## src/rtl/dma_bus_arbiter.sv

```systemverilog
// Round-robin arbiter sharing the Z80 bus-master slot between up to four DMA masters.
// Optional DMA_ARB_KEEPBUS_EN keeps the bus across back-to-back masters via a HANDOVER cycle.
module dma_bus_arbiter #(
  parameter int NREQ    = 2,
  parameter int CPU_GAP = 4
) (
  input  logic                 clk,
  input  logic                 rst,
  input  logic [NREQ-1:0]      req,
  output logic [NREQ-1:0]      m_busak_n,
  input  logic [16*NREQ-1:0]   m_a,
  input  logic [8*NREQ-1:0]    m_dout,
  input  logic [NREQ-1:0]      m_mreq_n,
  input  logic [NREQ-1:0]      m_iorq_n,
  input  logic [NREQ-1:0]      m_rd_n,
  input  logic [NREQ-1:0]      m_wr_n,
  output logic                 busrq_n,
  input  logic                 busak_n,
  output logic [15:0]          bus_a,
  output logic [7:0]           bus_dout,
  output logic                 bus_mreq_n,
  output logic                 bus_iorq_n,
  output logic                 bus_rd_n,
  output logic                 bus_wr_n
);

`ifdef DMA_ARB_KEEPBUS_EN
  typedef enum logic [2:0] {IDLE, REQ, GRANT, RELEASE, GAP, HANDOVER} state_t;
`else
  typedef enum logic [2:0] {IDLE, REQ, GRANT, RELEASE, GAP} state_t;
`endif

  localparam logic [2:0] GAP_MAX  = 3'(CPU_GAP);
  localparam logic [2:0] GAP_LAST = 3'((CPU_GAP > 0) ? CPU_GAP - 1 : 0);

  state_t      state;
  logic [1:0]  owner;
  logic [1:0]  last;
  logic [2:0]  gapcnt;
  logic [3:0]  busak_q;
  logic        bus_en;

  // Masters padded to four slots so owner can index directly; absent slots look idle.
  logic [3:0]  req_w, mreq_w, iorq_w, rd_w, wr_w;
  logic [15:0] a_arr [4];
  logic [7:0]  d_arr [4];
  logic        any_req;

  for (genvar i = 0; i < 4; i++) begin : g_pad
    if (i < NREQ) begin : g_real
      assign req_w[i]  = req[i];
      assign mreq_w[i] = m_mreq_n[i];
      assign iorq_w[i] = m_iorq_n[i];
      assign rd_w[i]   = m_rd_n[i];
      assign wr_w[i]   = m_wr_n[i];
      assign a_arr[i]  = m_a[16*i +: 16];
      assign d_arr[i]  = m_dout[8*i +: 8];
    end else begin : g_absent
      assign req_w[i]  = 1'b0;
      assign mreq_w[i] = 1'b1;
      assign iorq_w[i] = 1'b1;
      assign rd_w[i]   = 1'b1;
      assign wr_w[i]   = 1'b1;
      assign a_arr[i]  = 16'h0000;
      assign d_arr[i]  = 8'h00;
    end
  end

  assign any_req = |req_w;

  function automatic logic [1:0] rr_pick(input logic [3:0] r, input logic [1:0] from);
    logic [1:0] w;
    logic       found;
    int         idx;
    w     = from;
    found = 1'b0;
    for (int k = 1; k <= NREQ; k++) begin
      idx = (int'(from) + k) % NREQ;
      if (!found && r[2'(idx)]) begin
        w     = 2'(idx);
        found = 1'b1;
      end
    end
    return w;
  endfunction

  function automatic logic [3:0] grant_n(input logic [1:0] o);
    logic [3:0] g;
    g    = 4'b1111;
    g[o] = 1'b0;
    return g;
  endfunction

  function automatic logic [2:0] sat_inc(input logic [2:0] c);
    return (c >= GAP_MAX) ? c : c + 3'd1;
  endfunction

  always_ff @(posedge clk or posedge rst) begin
    if (rst) begin
      state   <= IDLE;
      owner   <= 2'd0;
      last    <= 2'(NREQ - 1);
      gapcnt  <= 3'd0;
      busrq_n <= 1'b1;
      busak_q <= 4'b1111;
      bus_en  <= 1'b0;
    end else begin
      case (state)
        IDLE: begin
          if (any_req) begin
            busrq_n <= 1'b0;
            state   <= REQ;
          end
        end
        REQ: begin
          if (!busak_n) begin
            if (any_req) begin
              owner   <= rr_pick(req_w, last);
              busak_q <= grant_n(rr_pick(req_w, last));
              bus_en  <= 1'b1;
              state   <= GRANT;
            end else begin
              busrq_n <= 1'b1;
              state   <= RELEASE;
            end
          end
        end
        GRANT: begin
          // A CPU that takes the bus back wins over the owner.
          if (busak_n) begin
            last    <= owner;
            busak_q <= 4'b1111;
            bus_en  <= 1'b0;
            busrq_n <= 1'b1;
            state   <= RELEASE;
          end else if (!req_w[owner]) begin
            last    <= owner;
            busak_q <= 4'b1111;
            bus_en  <= 1'b0;
`ifdef DMA_ARB_KEEPBUS_EN
            if (any_req) begin
              state <= HANDOVER;
            end else begin
              busrq_n <= 1'b1;
              state   <= RELEASE;
            end
`else
            busrq_n <= 1'b1;
            state   <= RELEASE;
`endif
          end
        end
        RELEASE: begin
          if (busak_n) begin
            gapcnt <= 3'd0;
            if (CPU_GAP == 0) state <= IDLE;
            else              state <= GAP;
          end
        end
        GAP: begin
          gapcnt <= sat_inc(gapcnt);
          if (gapcnt == GAP_LAST) state <= IDLE;
        end
`ifdef DMA_ARB_KEEPBUS_EN
        HANDOVER: begin
          if (busak_n || !any_req) begin
            busrq_n <= 1'b1;
            state   <= RELEASE;
          end else begin
            owner   <= rr_pick(req_w, last);
            busak_q <= grant_n(rr_pick(req_w, last));
            bus_en  <= 1'b1;
            state   <= GRANT;
          end
        end
`endif
        default: state <= IDLE;
      endcase
    end
  end

  assign m_busak_n  = busak_q[NREQ-1:0];
  assign bus_a      = bus_en ? a_arr[owner]  : 16'h0000;
  assign bus_dout   = bus_en ? d_arr[owner]  : 8'h00;
  assign bus_mreq_n = bus_en ? mreq_w[owner] : 1'b1;
  assign bus_iorq_n = bus_en ? iorq_w[owner] : 1'b1;
  assign bus_rd_n   = bus_en ? rd_w[owner]   : 1'b1;
  assign bus_wr_n   = bus_en ? wr_w[owner]   : 1'b1;

endmodule

```

## config.mk

```make
export PLATFORM = asap7
export DESIGN_NAME = dma_bus_arbiter
export DESIGN_NICKNAME = d
export VERILOG_FILES = /design/src/rtl/dma_bus_arbiter.sv
export SDC_FILE = /design/constraint.sdc
export NUM_CORES = 1
export LEC_CHECK = 0
export ABC_AREA = 0
export BUFFER_PORTS_ARGS = -buffer_cell BUFx3_ASAP7_75t_R
export CAP_MARGIN = 40
export CORE_ASPECT_RATIO = 0.6
export CORE_MARGIN = 3
export CORE_UTILIZATION = 42
export CORNER = BC
export CTS_CLUSTER_SIZE = 30
export DETAILED_ROUTE_END_ITERATION = 6
export GPL_TIMING_DRIVEN = 0
export PLACE_DENSITY = 0.78
export SYNTH_ARGS = -nofsm -noshare
export SYNTH_HDL_FRONTEND = slang
export SYNTH_SLANG_ARGS = --single-unit
export TNS_END_PERCENT = 5
```

## constraint.sdc

```tcl
# times in ps, capacitances in fF
create_clock -name clk -period 160 [get_ports clk]
set_input_delay 8 -clock clk [delete_from_list [all_inputs] [get_ports clk]]
set_output_delay 8 -clock clk [all_outputs]
set_load 5 [all_outputs]
```

## asap7_excerpts/config.mk

```make
# Excerpt of asap7/config.mk
# A value set with ?= is a default, which the design's own settings replace.
export DONT_USE_CELLS          = *x1p*_ASAP7* *xp*_ASAP7*
export DONT_USE_CELLS          += SDF* ICG*
export IO_PLACER_H             ?= M4
export IO_PLACER_V             ?= M5
export PLACE_DENSITY ?= 0.60
export MIN_ROUTING_LAYER       ?= M2
export MIN_CLK_ROUTING_LAYER   ?= M4
export MAX_ROUTING_LAYER       ?= M7
```

## asap7_excerpts/tech.lef

```lef
# Excerpt of asap7/lef/asap7_tech_1x_201209.lef
LAYER M1
  TYPE ROUTING ;
  DIRECTION VERTICAL ;
  PITCH 0.036 ;
  WIDTH 0.018 ;
END M1
LAYER M2
  TYPE ROUTING ;
  DIRECTION HORIZONTAL ;
  WIDTH 0.018 ;
  PITCH 0.045 0.036 ;
END M2
LAYER M3
  TYPE ROUTING ;
  DIRECTION VERTICAL ;
  PITCH 0.036 ;
  WIDTH 0.018 ;
END M3
LAYER M4
  TYPE ROUTING ;
  DIRECTION HORIZONTAL ;
  PITCH 0.048 ;
  WIDTH 0.024 ;
END M4
LAYER M5
  TYPE ROUTING ;
  DIRECTION VERTICAL ;
  PITCH 0.048 ;
  WIDTH 0.024 ;
END M5
LAYER M6
  TYPE ROUTING ;
  DIRECTION HORIZONTAL ;
  PITCH 0.064 ;
  WIDTH 0.032 ;
END M6
LAYER M7
  TYPE ROUTING ;
  DIRECTION VERTICAL ;
  PITCH 0.064 ;
  WIDTH 0.032 ;
  TYPE ROUTING ;
  DIRECTION VERTICAL ;
END M7
# Excerpt of asap7/lef/asap7sc7p5t_28_R_1x_220121a.lef
SITE asap7sc7p5t
  CLASS CORE ;
  SIZE 0.054 BY 0.270 ;
END asap7sc7p5t
```

## asap7_excerpts/setRC.tcl

```tcl
# Excerpt of asap7/setRC.tcl
# kohm/um and fF/um, for estimates until the routed wires are extracted.
set_layer_rc -layer M2 -resistance 4.62311E-02 -capacitance 1.84542E-01
set_layer_rc -layer M3 -resistance 3.63251E-02 -capacitance 1.53955E-01
set_layer_rc -layer M4 -resistance 2.03083E-02 -capacitance 1.89434E-01
set_layer_rc -layer M5 -resistance 1.93005E-02 -capacitance 1.71593E-01
set_layer_rc -layer M6 -resistance 1.18619E-02 -capacitance 1.76146E-01
set_layer_rc -layer M7 -resistance 1.25311E-02 -capacitance 1.47030E-01
set_wire_rc -signal -resistance 3.23151E-02 -capacitance 1.73323E-01
set_wire_rc -clock -resistance 5.13971E-02 -capacitance 1.44549E-01
```

## asap7_excerpts/cells.lib

```liberty
/* Parts of the Liberty data used for synthesis and timing (excerpt, values as in the source).
   Cells: for some kinds of gate, the type with the most instances after synthesis of run 1. Some
   cells of the worst setup path after layout of run 1 are included. Some of that path's arcs have
   their delay table, in full. Units and nominal conditions, the same in each file, are given once.
   Other cells, attributes and tables are omitted. */
/* asap7/lib/NLDM/asap7sc7p5t_AO_RVT_FF_nldm_211120.lib.gz */
library (asap7sc7p5t_AO_RVT_FF_nldm_211120) {
  delay_model : table_lookup;
  capacitive_load_unit (1,ff);
  leakage_power_unit : "1pW";
  time_unit : "1ps";
  voltage_unit : "1V";
  nom_temperature : 0;
  nom_voltage : 0.77;
  operating_conditions (PVT_0P77V_0C) {
    process : 1;
    temperature : 0;
    voltage : 0.77;
  }
  cell (AO21x1_ASAP7_75t_R) {
    area : 0.08748;
    leakage_power () {
      value : 82.0151;
    }
    pin (Y) {
      direction : output;
      function : "(A1 * A2) + (B)";
      max_capacitance : 46.08;
    }
    pin (A1) {
      direction : input;
      capacitance : 0.620008;
      rise_capacitance : 0.620008;
      fall_capacitance : 0.611597;
    }
    pin (A2) {
      direction : input;
      capacitance : 0.634173;
      rise_capacitance : 0.634173;
      fall_capacitance : 0.634001;
    }
    pin (B) {
      direction : input;
      capacitance : 0.634463;
      rise_capacitance : 0.626818;
      fall_capacitance : 0.634463;
    }
  }
}
/* asap7/lib/NLDM/asap7sc7p5t_INVBUF_RVT_FF_nldm_220122.lib.gz */
library (asap7sc7p5t_INVBUF_RVT_FF_nldm_211120) {
  lu_table_template (delay_template_7x7_x1) {
    variable_1 : input_net_transition;
    variable_2 : total_output_net_capacitance;
  }
  cell (BUFx6f_ASAP7_75t_R) {
    area : 0.1458;
    pin (Y) {
      direction : output;
      function : "A";
      max_capacitance : 184.32;
      timing () {
        related_pin : "A";
        timing_sense : positive_unate;
        timing_type : combinational;
        cell_fall (delay_template_7x7_x1) {
          index_1 ("5, 10, 20, 40, 80, 160, 320");
          index_2 ("2.88, 5.76, 11.52, 23.04, 46.08, 92.16, 184.32");
          values ( \
            "11.6621, 13.293, 16.0337, 20.8956, 30.1405, 48.369, 84.7359", \
            "13.3651, 14.9841, 17.745, 22.5971, 31.841, 50.0699, 86.4332", \
            "16.4406, 18.0847, 20.795, 25.6444, 34.9128, 53.1437, 89.5148", \
            "20.8547, 22.59, 25.426, 30.38, 39.6808, 57.9089, 94.2168", \
            "27.0463, 28.9333, 31.9833, 37.1106, 46.4456, 64.7215, 101.006", \
            "35.7222, 37.8226, 41.1084, 46.4533, 55.8543, 74.0139, 110.301", \
            "48.2373, 50.5824, 54.2681, 60.1279, 69.7688, 87.9994, 124.265" \
          );
        }
      }
    }
    pin (A) {
      direction : input;
      capacitance : 1.33316;
      rise_capacitance : 1.33316;
      fall_capacitance : 1.32962;
    }
  }
  cell (INVx1_ASAP7_75t_R) {
    area : 0.04374;
    leakage_power () {
      value : 32.6162;
    }
    pin (Y) {
      direction : output;
      function : "!A";
      max_capacitance : 46.08;
    }
    pin (A) {
      direction : input;
      capacitance : 0.683716;
      rise_capacitance : 0.683678;
      fall_capacitance : 0.683716;
    }
  }
}
/* asap7/lib/NLDM/asap7sc7p5t_SIMPLE_RVT_FF_nldm_211120.lib.gz */
library (asap7sc7p5t_SIMPLE_RVT_FF_nldm_250407) {
  lu_table_template (delay_template_7x7) {
    variable_1 : input_net_transition;
    variable_2 : total_output_net_capacitance;
  }
  cell (AND2x2_ASAP7_75t_R) {
    area : 0.08748;
    cell_leakage_power : 91.3895;
    leakage_power () {
      value : 91.3895;
    }
    pin (Y) {
      direction : output;
      function : "(A * B)";
      max_capacitance : 92.16;
      timing () {
        related_pin : "B";
        timing_sense : positive_unate;
        timing_type : combinational;
        cell_fall (delay_template_7x7) {
          index_1 ("5, 10, 20, 40, 80, 160, 320");
          index_2 ("1.44, 2.88, 5.76, 11.52, 23.04, 46.08, 92.16");
          values ( \
            "13.9294, 16.1726, 19.993, 26.9498, 40.448, 67.2566, 120.767", \
            "15.5715, 17.8149, 21.6388, 28.6146, 42.1023, 68.8939, 122.448", \
            "18.7696, 20.9977, 24.8384, 31.8057, 45.2973, 72.1149, 125.675", \
            "23.5796, 25.9486, 29.8863, 36.932, 50.426, 77.243, 130.764", \
            "30.38, 32.9329, 37.0757, 44.2087, 57.7727, 84.57, 138.107", \
            "40.1348, 43.0062, 47.404, 54.7516, 68.3536, 95.1079, 148.678", \
            "54.5025, 57.6843, 62.6229, 70.5026, 84.3015, 110.899, 164.382" \
          );
        }
      }
    }
    pin (A) {
      direction : input;
      capacitance : 0.565527;
      rise_capacitance : 0.565527;
      fall_capacitance : 0.554236;
    }
    pin (B) {
      direction : input;
      capacitance : 0.577011;
      rise_capacitance : 0.576139;
      fall_capacitance : 0.577011;
    }
  }
  cell (NAND2x1_ASAP7_75t_R) {
    area : 0.08748;
    cell_leakage_power : 73.0228;
    leakage_power () {
      value : 73.0228;
    }
    pin (Y) {
      direction : output;
      function : "(!A) + (!B)";
      max_capacitance : 46.08;
    }
    pin (A) {
      direction : input;
      capacitance : 1.07898;
      rise_capacitance : 1.07898;
      fall_capacitance : 1.04531;
    }
    pin (B) {
      direction : input;
      capacitance : 1.08055;
      rise_capacitance : 1.07894;
      fall_capacitance : 1.08055;
    }
  }
}
/* asap7/lib/NLDM/asap7sc7p5t_SEQ_RVT_FF_nldm_220123.lib */
library (asap7sc7p5t_SEQ_RVT_FF_nldm_220123) {
  cell (DFFASRHQNx1_ASAP7_75t_R) {
    area : 0.37908;
    leakage_power () {
      value : 190.671;
    }
    pin (QN) {
      direction : output;
      function : "IQN";
      max_capacitance : 46.08;
    }
    pin (CLK) {
      direction : input;
      capacitance : 0.503152;
      rise_capacitance : 0.503152;
      fall_capacitance : 0.502958;
    }
    pin (D) {
      direction : input;
      capacitance : 0.623429;
      rise_capacitance : 0.623429;
      fall_capacitance : 0.620511;
    }
    pin (RESETN) {
      direction : input;
      capacitance : 0.802909;
      rise_capacitance : 0.802909;
      fall_capacitance : 0.800303;
    }
    pin (SETN) {
      direction : input;
      capacitance : 1.16446;
      rise_capacitance : 1.16211;
      fall_capacitance : 1.16446;
    }
    ff (IQN,IQNN) {
      clear : "!SETN";
      clocked_on : "CLK";
      next_state : "!D";
      preset : "!RESETN";
    }
  }
}
```

== Use of the excerpt's cells after synthesis of run 1 ==
Cells by type
  AND2x2: count 54, total area 4.724 um2
  AO21x1: count 37, total area 3.237 um2
  INVx1: count 20, total area 0.875 um2
  DFFASRHQNx1: count 14, total area 5.307 um2
  NAND2x1: count 10, total area 0.875 um2
  BUFx6f: count 1, total area 0.146 um2
  types not in the excerpt (22): count 53, total area 5.220 um2
  total: count 189, total area 20.383 um2

== Slew, load and delay along the final worst setup path of run 1 ==
Loads are pin plus wire capacitance. Wire resistance can move a delay away from a plain table lookup.
Launch
  path type: reg-to-output
  clock arrival at the launching flip-flop: 31.5 ps
Arcs
  DFFASRHQNx1: arc CLK -> QN, edge in and out rise -> fall, wire delay to the input 0.0 ps, input transition 19.2 ps, fanout 1, output load 1.35 fF, cell delay 44.0 ps
  BUFx6f: arc A -> Y, edge in and out fall -> fall, wire delay to the input 0.0 ps, input transition 18.4 ps, fanout 5, output load 7.04 fF, cell delay 18.0 ps
  BUFx6f: arc A -> Y, edge in and out fall -> fall, wire delay to the input 0.5 ps, input transition 10.1 ps, fanout 10, output load 7.12 fF, cell delay 15.2 ps
  AND2x2: arc A -> Y, edge in and out fall -> fall, wire delay to the input 1.5 ps, input transition 11.0 ps, fanout 1, output load 0.78 fF, cell delay 15.8 ps
  AO21x1: arc B -> Y, edge in and out fall -> fall, wire delay to the input 0.1 ps, input transition 5.6 ps, fanout 1, output load 0.62 fF, cell delay 14.8 ps
  AND2x2: arc B -> Y, edge in and out fall -> fall, wire delay to the input 0.0 ps, input transition 6.6 ps, fanout 1, output load 1.12 fF, cell delay 13.9 ps
  BUFx4f: arc A -> Y, edge in and out fall -> fall, wire delay to the input 0.1 ps, input transition 6.6 ps, fanout 1, output load 5.70 fF, cell delay 14.9 ps
End of the path
  arrival time: 171.4 ps
  required time: 152.0 ps
  path slack: -19.4 ps

==> results.cfg, run 1 <==
[sta]
timing.max_slew.rel_slack = 0.681
setup_slack_ps = -19.4
finalSetupViolCount = 33
slew_violations = 0
timing.final.crit_period_ps = 179
final-hold-violation-count = 0
timing.fmax_mhz = 5570
final_min_period_over_clock_period = 1.12
worst-slew-pin-transition_ps = 102
grt_setup_unrepaired = true
whs_ps = 7.42
finalClockSkew_ps = 2.90

[finish]
most-common-layout-cells = 72 x BUFx3_ASAP7_75t_R, 53 x AND2x2_ASAP7_75t_R, 36 x AO21x1_ASAP7_75t_R
most_frequent_standard_cell_in_the_layout_excluding_fill_and_tap_cells = BUFx3_ASAP7_75t_R
post_route_cells_drive_above_1_share = 0.609
antenna_cells_inserted = 0
footprint_of_the_multi_input_gates_um2 = 13.3
fill_cells = 267
num-nets-final = 365
syn_to_final_growth_pct = 57.4
finish.instance_area_um2 = 32.1
ff_latch_area_um2 = 5.31

[critical_path]
arrival_ps = 171
timing.critical_path.to_type = output pin
critical_path.n_buffers_inverters = 3
setup.worst_path.start_class = register
worst-path-max-fanout = 10
critical_path_top_delay_cell = DFFASRHQNx1_ASAP7_75t_R
crit_path_cell_trace = BUFx6f > BUFx6f > AND2x2 > AO21x1 > AND2x2 > BUFx4f
timing.critical_path.depth = 6
critical-path-max-stage-delay_ps = 44
crit_type = register to output pin
worst-endpoint-required_ps = 152
top_cell_family_by_delay_on_the_critical_path = buffers and inverters
worst-r2r-cell-count = 6

[floorplan]
die_h_um = 11.4
initial_utilization = 0.443
rows = 19
die-area_um2 = 171
ioPinCount = 92
die_w_um = 15.0
placeable_core_region_um2 = 46.0

[clock_tree]
tritoncts = built
clk_transition_reported_paths_ps = 19
clockRootBuffer = BUFx2_ASAP7_75t_R
clock-sinks = 14
ctsHtreeMaxLevel = 1
worstSkewPairLatency_ps = 32
max-clock-path-buffers = 2
tritoncts.num_buffers = 3

[flow_run]
drv.max_cap_violation_count = 0

[power_and_ir_drop]
p_leak_nw = 22.3
irDropWorstVdd_uv = 12500
power.density_nw_per_um2 = 46200

[placement]
globalplace.congestion = 0.565
dpl-instance-area_um2 = 30.1
buffer_ports.inserted = 91
pre_cts_slack_ps = -22.7
dp.final_hpwl_um = 666

[routing]
detailedRoute.firstPassIterationCount = 2
detail-route-antenna-nets = 0
initialDrtViolationCount = 79
route.layer.m2.wl_um = 273
routed-wl-m3_um = 272
drt-total-wl_um = 771
route.vias.total = 2130
routed-wl-m4_um = 136
wl_per_cell_um = 2.27
route.detailed.vias_per_inst = 6.26
drc = 0

[yosys]
syn_inst = 189
synth_unique_cells = 28
avgSynthCellArea_um2 = 0.108
synth.cell_area_um2 = 20.4
seq_area_frac_synth = 0.260
synth.ff_latch_count = 14
ys.warnings.count = 1

[global_routing]
grt_max_degree = 15
track_usage = 0.0515
grt_remaining_overflow = 0
grt_pass1_wl_mm = 1.10
grt_pass1_vias = 1897

[run_status]
status = finished, violations left
failed_checks = setup timing

[hold_path]
hold_crit_path_type = input port to async pin
[worst paths after layout]
check                                       start                endpoint  slack (ps)
setup reg to reg             state[1]$_DFFE_PP0P_      bus_en$_DFFE_PP0P_         -13
hold / removal                                rst   gapcnt[1]$_DFFE_PP0P_           7
min in group clk                          busak_n    state[1]$_DFFE_PP0P_          11
setup / recovery             owner[0]$_DFFE_PP0P_             bus_dout[4]         -19
hold reg to reg            busak_q[0]$_DFFE_PP1P_  busak_q[0]$_DFFE_PP1P_          39
max in group asynchronous                     rst     busrq_n$_DFFE_PP1P_         107
[report_power, final]
group	internal, mW	switching (mW)	total (mW)
clock network	0.0255	0.0421	0.0676
logic	0.603	0.561	1.16
registers	0.199	0.0517	0.251
[synth_stat cells]
| library cell | instances | area [um2] |
|---|---|---|
| OR3x2_ASAP7_75t_R | 1 | 0.102 |
| INVx1_ASAP7_75t_R | 20 | 0.875 |
| DFFASRHQNx1_ASAP7_75t_R | 14 | 5.31 |
| AND2x2_ASAP7_75t_R | 54 | 4.72 |
| AND3x2_ASAP7_75t_R | 1 | 0.102 |
| AO21x2_ASAP7_75t_R | 2 | 0.204 |
| OA21x2_ASAP7_75t_R | 4 | 0.408 |
| OAI21x1_ASAP7_75t_R | 1 | 0.117 |
| AOI211x1_ASAP7_75t_R | 1 | 0.175 |
| OR4x1_ASAP7_75t_R | 1 | 0.102 |
| AO21x1_ASAP7_75t_R | 37 | 3.24 |
| AND3x1_ASAP7_75t_R | 5 | 0.437 |
| INVx2_ASAP7_75t_R | 2 | 0.117 |
| OR3x1_ASAP7_75t_R | 2 | 0.175 |
| AOI21x1_ASAP7_75t_R | 6 | 0.700 |
| OR5x1_ASAP7_75t_R | 1 | 0.117 |
| NOR2x1_ASAP7_75t_R | 5 | 0.437 |
| TIEHIx1_ASAP7_75t_R | 1 | 0.0437 |
| INVx4_ASAP7_75t_R | 1 | 0.0875 |
| AND5x1_ASAP7_75t_R | 2 | 0.233 |
| BUFx2_ASAP7_75t_R | 7 | 0.510 |
| AND4x1_ASAP7_75t_R | 1 | 0.102 |
| OA211x2_ASAP7_75t_R | 5 | 0.583 |
| BUFx6f_ASAP7_75t_R | 1 | 0.146 |
| AND2x4_ASAP7_75t_R | 1 | 0.146 |
| AO221x1_ASAP7_75t_R | 1 | 0.146 |
| NAND2x1_ASAP7_75t_R | 10 | 0.875 |
| BUFx3_ASAP7_75t_R | 2 | 0.175 |
[worst register-to-register path, stage by stage, from the launching register on]
cell and delay, ps:
DFFASRHQNx1_ASAP7_75t_R 59, INVx4_ASAP7_75t_R 13, AND3x1_ASAP7_75t_R 21, BUFx6f_ASAP7_75t_R 16, AND3x4_ASAP7_75t_R 22, OR3x2_ASAP7_75t_R 16, AO21x2_ASAP7_75t_R 16
[per-stage QoR]
stage	util	std cells	power [mW]	TNS [ps]
4_1_cts	0.695	340	1.47	-542
2_1_floorplan	-	202	1.07	-45.4
5_1_grt	0.698	340	1.54	-695
3_3_place_gp	0.655	331	1.31	-86.6
3_5_place_dp	0.655	331	1.32	-91.9
6_report	0.698	340	1.48	-552
[cells by family (layout without fill, tap and decap cells)]
kind of cell,Yosys count,count (layout),synth area share
AOI/OAI and AO/OA,57,57,0.273
buffers and inverters,33,133,0.0937
DFF,14,14,0.260
other,1,14,0.00215
and+or+nand+nor,84,84,0.371
[final cells by class]
cell class	instances	area share
Tie cell	14	0.0191
Timing Repair Buffer	97	0.285
Buffer	10	0.0391
Sequential cell	14	0.165
Tap cell	38	0.0345
Multi-Input combinational cell	141	0.415
Clock buffer	3	0.00682
Inverter	23	0.0350
[timing repair]
item | in CTS | in global routing
gates resized for setup | 42 | 4
endpoints found under the hold margin | 11 | 0
setup endpoints to repair | 36 | 35
gates cloned | 0 | 0
pin swaps | 2 | 1
setup buffers | 4 | 0
hold buffers | 2 | 0
[sequential cells by signal, summed over array words and instances, names as in the netlist]
signal,count
busrq_n,1
owner,2
gapcnt,3
busak_q,2
last,2
bus_en,1
state,3
[routing by layer]
metal,share of wire,track usage
M7,0,0
M6,0,0
M5,0.11,0.0246
M4,0.18,0.0421
M3,0.35,0.0814
M2,0.35,0.107
No activity file was read; power rests on OpenSTA's default activity.
==> run 2: changes to the inputs <==
ABC_AREA = 1   (was 0)
==> run 2 against run 1 <==
  * The flow still finishes with violations (setup timing)
  * First-iteration DRC count fell by 61%
  * Via count fell by 7.2%
  * Critical path depth did not move
  * Die area rose by 1.5%
  * Clock skew fell by 0.74 ps
  * Core utilization rose by 2.0 points
  * Synthesized cell count fell by 6.9%
  * Clock-buffer cell count rose by 1
  * Global-route usage rose by 0.14 points
  * Sequential share of layout area fell by 1.8 points
  * Total power rose by 29%
  * Hold slack got worse by 3.8 ps
==> results.cfg, run 2 <==
[run_status]
status = finished, violations left
failed_checks = setup timing

[critical_path]
crit_path_cell_trace = INVx2 > NOR2x2 > BUFx6f > OA21x2 > OA21x2 > BUFx6f
setup.reg_to_reg.worst_slack_ps = -8
worst-path-max-fanout = 10
critical-path-max-stage-delay_ps = 48
r2r_start = state[2]$_DFFE_PP0P_
crit_type = register to output pin
critical_path.n_buffers_inverters = 3
timing.critical_path.depth = 6
arrival_ps = 173
critical_path.startpoint = owner[1]$_DFFE_PP0P_
top_cell_family_by_delay_on_the_critical_path = flip-flops
worst-endpoint-required_ps = 152
setup.worst_path.start_class = register
timing.critical_path.to_type = output pin
critical_path_top_delay_cell = DFFASRHQNx1_ASAP7_75t_R
worst-r2r-cell-count = 9

[clock_tree]
clock-sinks = 13
worstSkewPairLatency_ps = 32
tritoncts = built
clk_transition_reported_paths_ps = 19
ctsHtreeMaxLevel = 1
clockRootBuffer = BUFx2_ASAP7_75t_R
tritoncts.num_buffers = 3
max-clock-path-buffers = 2

[sta]
worst-slew-pin-transition_ps = 92.6
setup_slack_ps = -21.4
final_min_period_over_clock_period = 1.13
grt_setup_unrepaired = true
timing.final.crit_period_ps = 181
final-hold-violation-count = 0
timing.fmax_mhz = 5510
finalClockSkew_ps = 2.17
slew_violations = 0
finalSetupViolCount = 33
whs_ps = 3.60
timing.max_slew.rel_slack = 0.711

[routing]
detail-route-antenna-nets = 0
route.detailed.vias_per_inst = 6.01
drt-total-wl_um = 770
route.layer.m2.wl_um = 244
routed-wl-m3_um = 316
route.vias.total = 1977
initialDrtViolationCount = 31
drc = 0
wl_per_cell_um = 2.34
detailedRoute.firstPassIterationCount = 2
routed-wl-m4_um = 92

[yosys]
seq_area_frac_synth = 0.235
synth.ff_latch_count = 13
synth.cell_area_um2 = 21.0
synth_top_area_cell = OA21x2_ASAP7_75t_R
synth.top_cells.by_count = 50 x OA21x2_ASAP7_75t_R, 15 x NAND2x1_ASAP7_75t_R, 14 x INVx1_ASAP7_75t_R, 13 x DFFASRHQNx1_ASAP7_75t_R, 13 x NOR2x1_ASAP7_75t_R
post_synth_main_area_contributors = OA21x2_ASAP7_75t_R 24%, DFFASRHQNx1_ASAP7_75t_R 24%, NAND2x1_ASAP7_75t_R 6.3%
ys.warnings.count = 1
yosys.cell_count.top_type = OA21x2_ASAP7_75t_R
syn_inst = 176
avgSynthCellArea_um2 = 0.119
synth_top_area_frac = 0.243
synth_unique_cells = 24
asyncSetResetFlopFracSynth = 1.00
synth_ff_type = DFFASRHQNx1_ASAP7_75t_R

[placement]
dp_cells = 316
globalplace.congestion = 0.553
dp.final_hpwl_um = 667
buffer_ports.inserted = 90

[finish]
antenna_cells_inserted = 0
most_frequent_standard_cell_in_the_layout_excluding_fill_and_tap_cells = BUFx3_ASAP7_75t_R
most-common-layout-cells = 81 x BUFx3_ASAP7_75t_R, 50 x OA21x2_ASAP7_75t_R, 28 x BUFx6f_ASAP7_75t_R
syn_to_final_growth_pct = 59.4
post_route_cells_drive_above_1_share = 0.660
reg.largest.list = gapcnt: 3 flops, state: 3 flops
finish.cell_count_without_fillers = 329
num-nets-final = 353
fill_cells = 236

[global_routing]
track_usage = 0.0529
grt_max_degree = 14
grt_pass1_vias = 1904
grt_remaining_overflow = 0
grt_pass1_wl_mm = 1.13

[floorplan]
placeable_core_region_um2 = 46.5
die_h_um = 11.5
die-area_um2 = 173
die_w_um = 15.1
ioPinCount = 92
initial_utilization = 0.451
rows = 19

[power_and_ir_drop]
power.share.switching = 0.468
power_frac_seq = 0.119
power.density_nw_per_um2 = 57400
power.share.combinational = 0.823
p_leak_nw = 23.1
power.clock.fraction = 0.058
irDropWorstVdd_uv = 16700
p_sw_mw = 0.897
p_int_mw = 1.02

[hold_path]
hold_crit_path_type = input port to async pin

[flow_run]
drv.max_cap_violation_count = 0
[run 2: cell types whose count changed in the layout (fill, tap and decap cells not counted), moves of 6 or more]
cell	previous run	this run
INVx1_ASAP7_75t_R	19	11
NOR2x1_ASAP7_75t_R	5	12
OAI21x1_ASAP7_75t_R	1	7
BUFx6f_ASAP7_75t_R	7	28
NAND3x1_ASAP7_75t_R	0	7
AO21x1_ASAP7_75t_R	36	12
INVx2_ASAP7_75t_R	2	9
BUFx3_ASAP7_75t_R	72	81
AND2x2_ASAP7_75t_R	53	1
BUFx4f_ASAP7_75t_R	24	0
OA21x2_ASAP7_75t_R	4	50
NOR2x2_ASAP7_75t_R	0	8
[run 2: kinds of logic (layout without fill, tap and decap cells)]
family,count (synthesis),in the layout,share of synthesized area
simple gates,54,54,0.297
flops,13,13,0.235
compound gates,73,73,0.355
other cells,1,13,0.00209
buf+inv,35,138,0.111
[run 2: layout make-up]
cell class	instances	area, um2	area share
clock buffer	4	0.452	0.0135
tap	38	1.11	0.0332
tie	13	0.569	0.0170
timing repair buffer	99	9.93	0.297
sequential	13	4.93	0.147
multi-input combinational	127	13.8	0.412
buffer	12	1.39	0.0414
inverter	23	1.27	0.0380
[run 2: worst reg2reg max path, stage by stage, from the launching register on]
cell and delay, ps:
DFFASRHQNx1_ASAP7_75t_R 44, BUFx6f_ASAP7_75t_R 19, INVx4_ASAP7_75t_R 10, NOR2x2_ASAP7_75t_R 11, NAND2x2_ASAP7_75t_R 15, NOR2x2_ASAP7_75t_R 14, INVx2_ASAP7_75t_R 8, AND2x4_ASAP7_75t_R 16
AOI21x1_ASAP7_75t_R 11, NOR2x2_ASAP7_75t_R 8
[run 2: power groups by stage]
stage	clock [mW]	combinational, mW	sequential, mW
final	0.112	1.58	0.228
after global routing	0.119	1.64	0.231
after CTS	0.113	1.58	0.228
after detailed placement	0	1.40	0.233
after global placement	0	1.40	0.232
after floorplan	0	1.11	0.230
[run 2: metal layers]
metal | global-route usage | share of wire | vias up
M7 | 0 | 0 | -
M6 | 0 | 0 | 0
M5 | 0.0427 | 0.15 | 0
M4 | 0.0308 | 0.12 | 80
M3 | 0.0945 | 0.41 | 142
M2 | 0.0944 | 0.32 | 961
M1 | - | - | 794
[run 2: repair_timing]
action	4_1_cts	5_1_grt
setup buffers	8	0
endpoints found under the setup margin	31	39
hold buffers	1	0
hold endpoints to repair	9	0
pin swaps	1	7
gates resized for setup	54	3
[run 2: final timing paths]
path / to
worst max register to register: gapcnt[1]$_DFFE_PP0P_
worst max-delay path: bus_a[3]
worst min-delay path: gapcnt[1]$_DFFE_PP0P_
max in group asynchronous: last[0]$_DFFE_PP1P_
min in group clk: busak_q[1]$_DFFE_PP1P_
worst min register to register: busak_q[0]$_DFFE_PP1P_
[run 2: per-stage QoR]
step	instance area (um2)	utilization	TNS, ps	setup WS (ps)	power [mW]
finish	33.4	0.718	-569	-21.4	1.92
global route	33.4	0.718	-791	-28.3	1.99
global placement	30.5	0.655	-211	-10.6	1.63
CTS	33.3	0.716	-564	-21.2	1.92
detailed placement	30.5	0.655	-259	-12.7	1.63
floorplan	21.5	-	0	2.43	1.34
==> run 3: changes to the inputs <==
BUFFER_PORTS_ARGS = -buffer_cell BUFx2_ASAP7_75t_R   (was -buffer_cell BUFx3_ASAP7_75t_R)
==> run 3 against run 2 <==
  * The run still ends with setup timing unresolved
  * Register-to-register slack about the same
  * Critical path depth stayed put
  * Total power up 0.79%
  * Cell count increased by 0.30%
  * Sequential share of layout area is 0.22 points higher
  * Critical path type unchanged
  * Critical endpoint is now bus_dout[1]
  * Largest cell class unchanged
==> results.cfg, run 3 (synthesis gave the netlist of run 2 again) <==
[critical_path]
critical_path_top_delay_cell = DFFASRHQNx1_ASAP7_75t_R
crit_type = register to output pin
critical_path.startpoint = owner[1]$_DFFE_PP0P_
critical-path-max-stage-delay_ps = 47
r2r_start = owner[1]$_DFFE_PP0P_
setup.reg_to_reg.worst_slack_ps = -10
worst-path-max-fanout = 6
r2r_end = state[0]$_DFFE_PP0P_
worst-endpoint-required_ps = 152
worst-r2r-cell-count = 9
arrival_ps = 176
cp-endpoint = bus_dout[1]
crit_path_cell_trace = INVx2 > NOR2x2 > BUFx6f > OA21x2 > OA21x2 > BUFx6f
setup.worst_path.start_class = register
timing.critical_path.to_type = output pin

[routing]
route.layer.m2.wl_um = 233
route.vias.total = 2042
detail-route-antenna-nets = 0
routed-wl-m4_um = 97
drt-total-wl_um = 781
routed-wl-m3_um = 332
drc = 0
initialDrtViolationCount = 46
wl_per_cell_um = 2.37
route.detailed.vias_per_inst = 6.19
detailedRoute.firstPassIterationCount = 2

[placement]
dp.final_hpwl_um = 653
buffer_ports.inserted = 90
dpl-instance-area_um2 = 29.2
dp_cells = 316
globalplace.congestion = 0.537

[power_and_ir_drop]
p_leak_nw = 22.2
p_sw_mw = 0.911
power_frac_seq = 0.118
p_int_mw = 1.02
p_total_mw = 1.93
irDropWorstVdd_uv = 18500
power.clock.fraction = 0.057
power.density_nw_per_um2 = 58700
power.share.switching = 0.471
power.share.combinational = 0.826

[run_status]
status = finished, violations left
failed_checks = setup timing

[floorplan]
die_w_um = 15.1
rows = 19
initial_utilization = 0.451
ioPinCount = 92
die-area_um2 = 173
placeable_core_region_um2 = 46.5
die_h_um = 11.5

[global_routing]
track_usage = 0.0526
grt_pass1_wl_mm = 1.13
grt_pass1_vias = 1939
grt_max_degree = 14
grt_remaining_overflow = 0

[sta]
grt_setup_unrepaired = true
final-hold-violation-count = 0
timing.max_slew.rel_slack = 0.710
slew_violations = 0
setup_slack_ps = -23.7
timing.final.crit_period_ps = 184
tns_ps = -652
final_min_period_over_clock_period = 1.15
whs_ps = 5.96
finalSetupViolCount = 35
finalClockSkew_ps = 2.11
timing.fmax_mhz = 5440
worst-slew-pin-transition_ps = 92.8

[finish]
fill_cells = 225
antenna_cells_inserted = 0
finish.cell_count_without_fillers = 330
syn_to_final_growth_pct = 57.0
most-common-layout-cells = 69 x BUFx2_ASAP7_75t_R, 50 x OA21x2_ASAP7_75t_R, 32 x BUFx6f_ASAP7_75t_R
num-nets-final = 354
finish.instance_area_um2 = 32.9
reg.largest.list = gapcnt: 3 flops, state: 3 flops
post_route_cells_drive_above_1_share = 0.661
most_frequent_standard_cell_in_the_layout_excluding_fill_and_tap_cells = BUFx2_ASAP7_75t_R

[clock_tree]
clock-sinks = 13
ctsHtreeMaxLevel = 1
tritoncts.num_buffers = 3
clk_transition_reported_paths_ps = 18
tritoncts = built
clockRootBuffer = BUFx2_ASAP7_75t_R
max-clock-path-buffers = 2
worstSkewPairLatency_ps = 31

[hold_path]
hold_crit_path_type = input port to async pin

[flow_run]
drv.max_cap_violation_count = 0
[run 3: layout make-up]
type | count | area, um2 | area share
multi-input cells | 127 | 13.9 | 0.422
repair buffers | 100 | 9.40 | 0.286
tie cells | 13 | 0.569 | 0.0173
well taps | 38 | 1.11 | 0.0337
inverters | 23 | 1.25 | 0.0381
clock buffers | 4 | 0.452 | 0.0137
flip-flops and latches | 13 | 4.93 | 0.150
plain buffers | 12 | 1.30 | 0.0394
[run 3: power groups by stage]
stage | clock network [mW] | registers, mW | logic [mW]
after detailed placement | 0 | 0.232 | 1.34
after global routing | 0.115 | 0.230 | 1.65
after floorplan | 0 | 0.230 | 1.11
final | 0.109 | 0.227 | 1.60
after CTS | 0.111 | 0.228 | 1.58
after global placement | 0 | 0.232 | 1.34
[run 3: worst max-delay path: cells and delay by family, from the launching register on]
kind	cells	cell delay (ps)
AOI/OAI and AO/OA	2	33
buffers and inverters	3	43
and+or+nand+nor	1	19
DFF	1	47
[run 3: stage by stage]
stage,util,setup WS [ps]
final,0.707,-23.7
after global routing,0.707,-29.6
after CTS,0.701,-22.7
after detailed placement,0.627,-15.1
after global placement,0.627,-13.9
after floorplan,-,2.43
[run 3: how the worst min path moves through the flow]
stage,from,endpoint
floorplan,rst,bus_en$_DFFE_PP0P_
global placement,rst,gapcnt[2]$_DFFE_PP0P_
detailed placement,rst,gapcnt[2]$_DFFE_PP0P_
CTS,rst,gapcnt[2]$_DFFE_PP0P_
global route,rst,gapcnt[0]$_DFFE_PP0P_
finish,rst,owner[0]$_DFFE_PP0P_
[run 3: metal layers]
| metal | vias up | GRT usage | part of all wire |
|---|---|---|---|
| M1 | 795 | - | - |
| M2 | 1009 | 0.0898 | 0.30 |
| M3 | 165 | 0.0961 | 0.43 |
| M4 | 73 | 0.0308 | 0.12 |
| M5 | 0 | 0.0441 | 0.15 |
| M6 | 0 | 0 | 0 |
| M7 | - | 0 | 0 |
[run 3: timing repair]
action / CTS / global route
gates cloned: 2 / 0
endpoints found under the hold margin: 9 / 0
endpoints found under the setup margin: 32 / 38
pin swaps: 0 / 3
setup buffers: 6 / 1
resized for setup: 91 / 2
hold buffers: 1 / 0
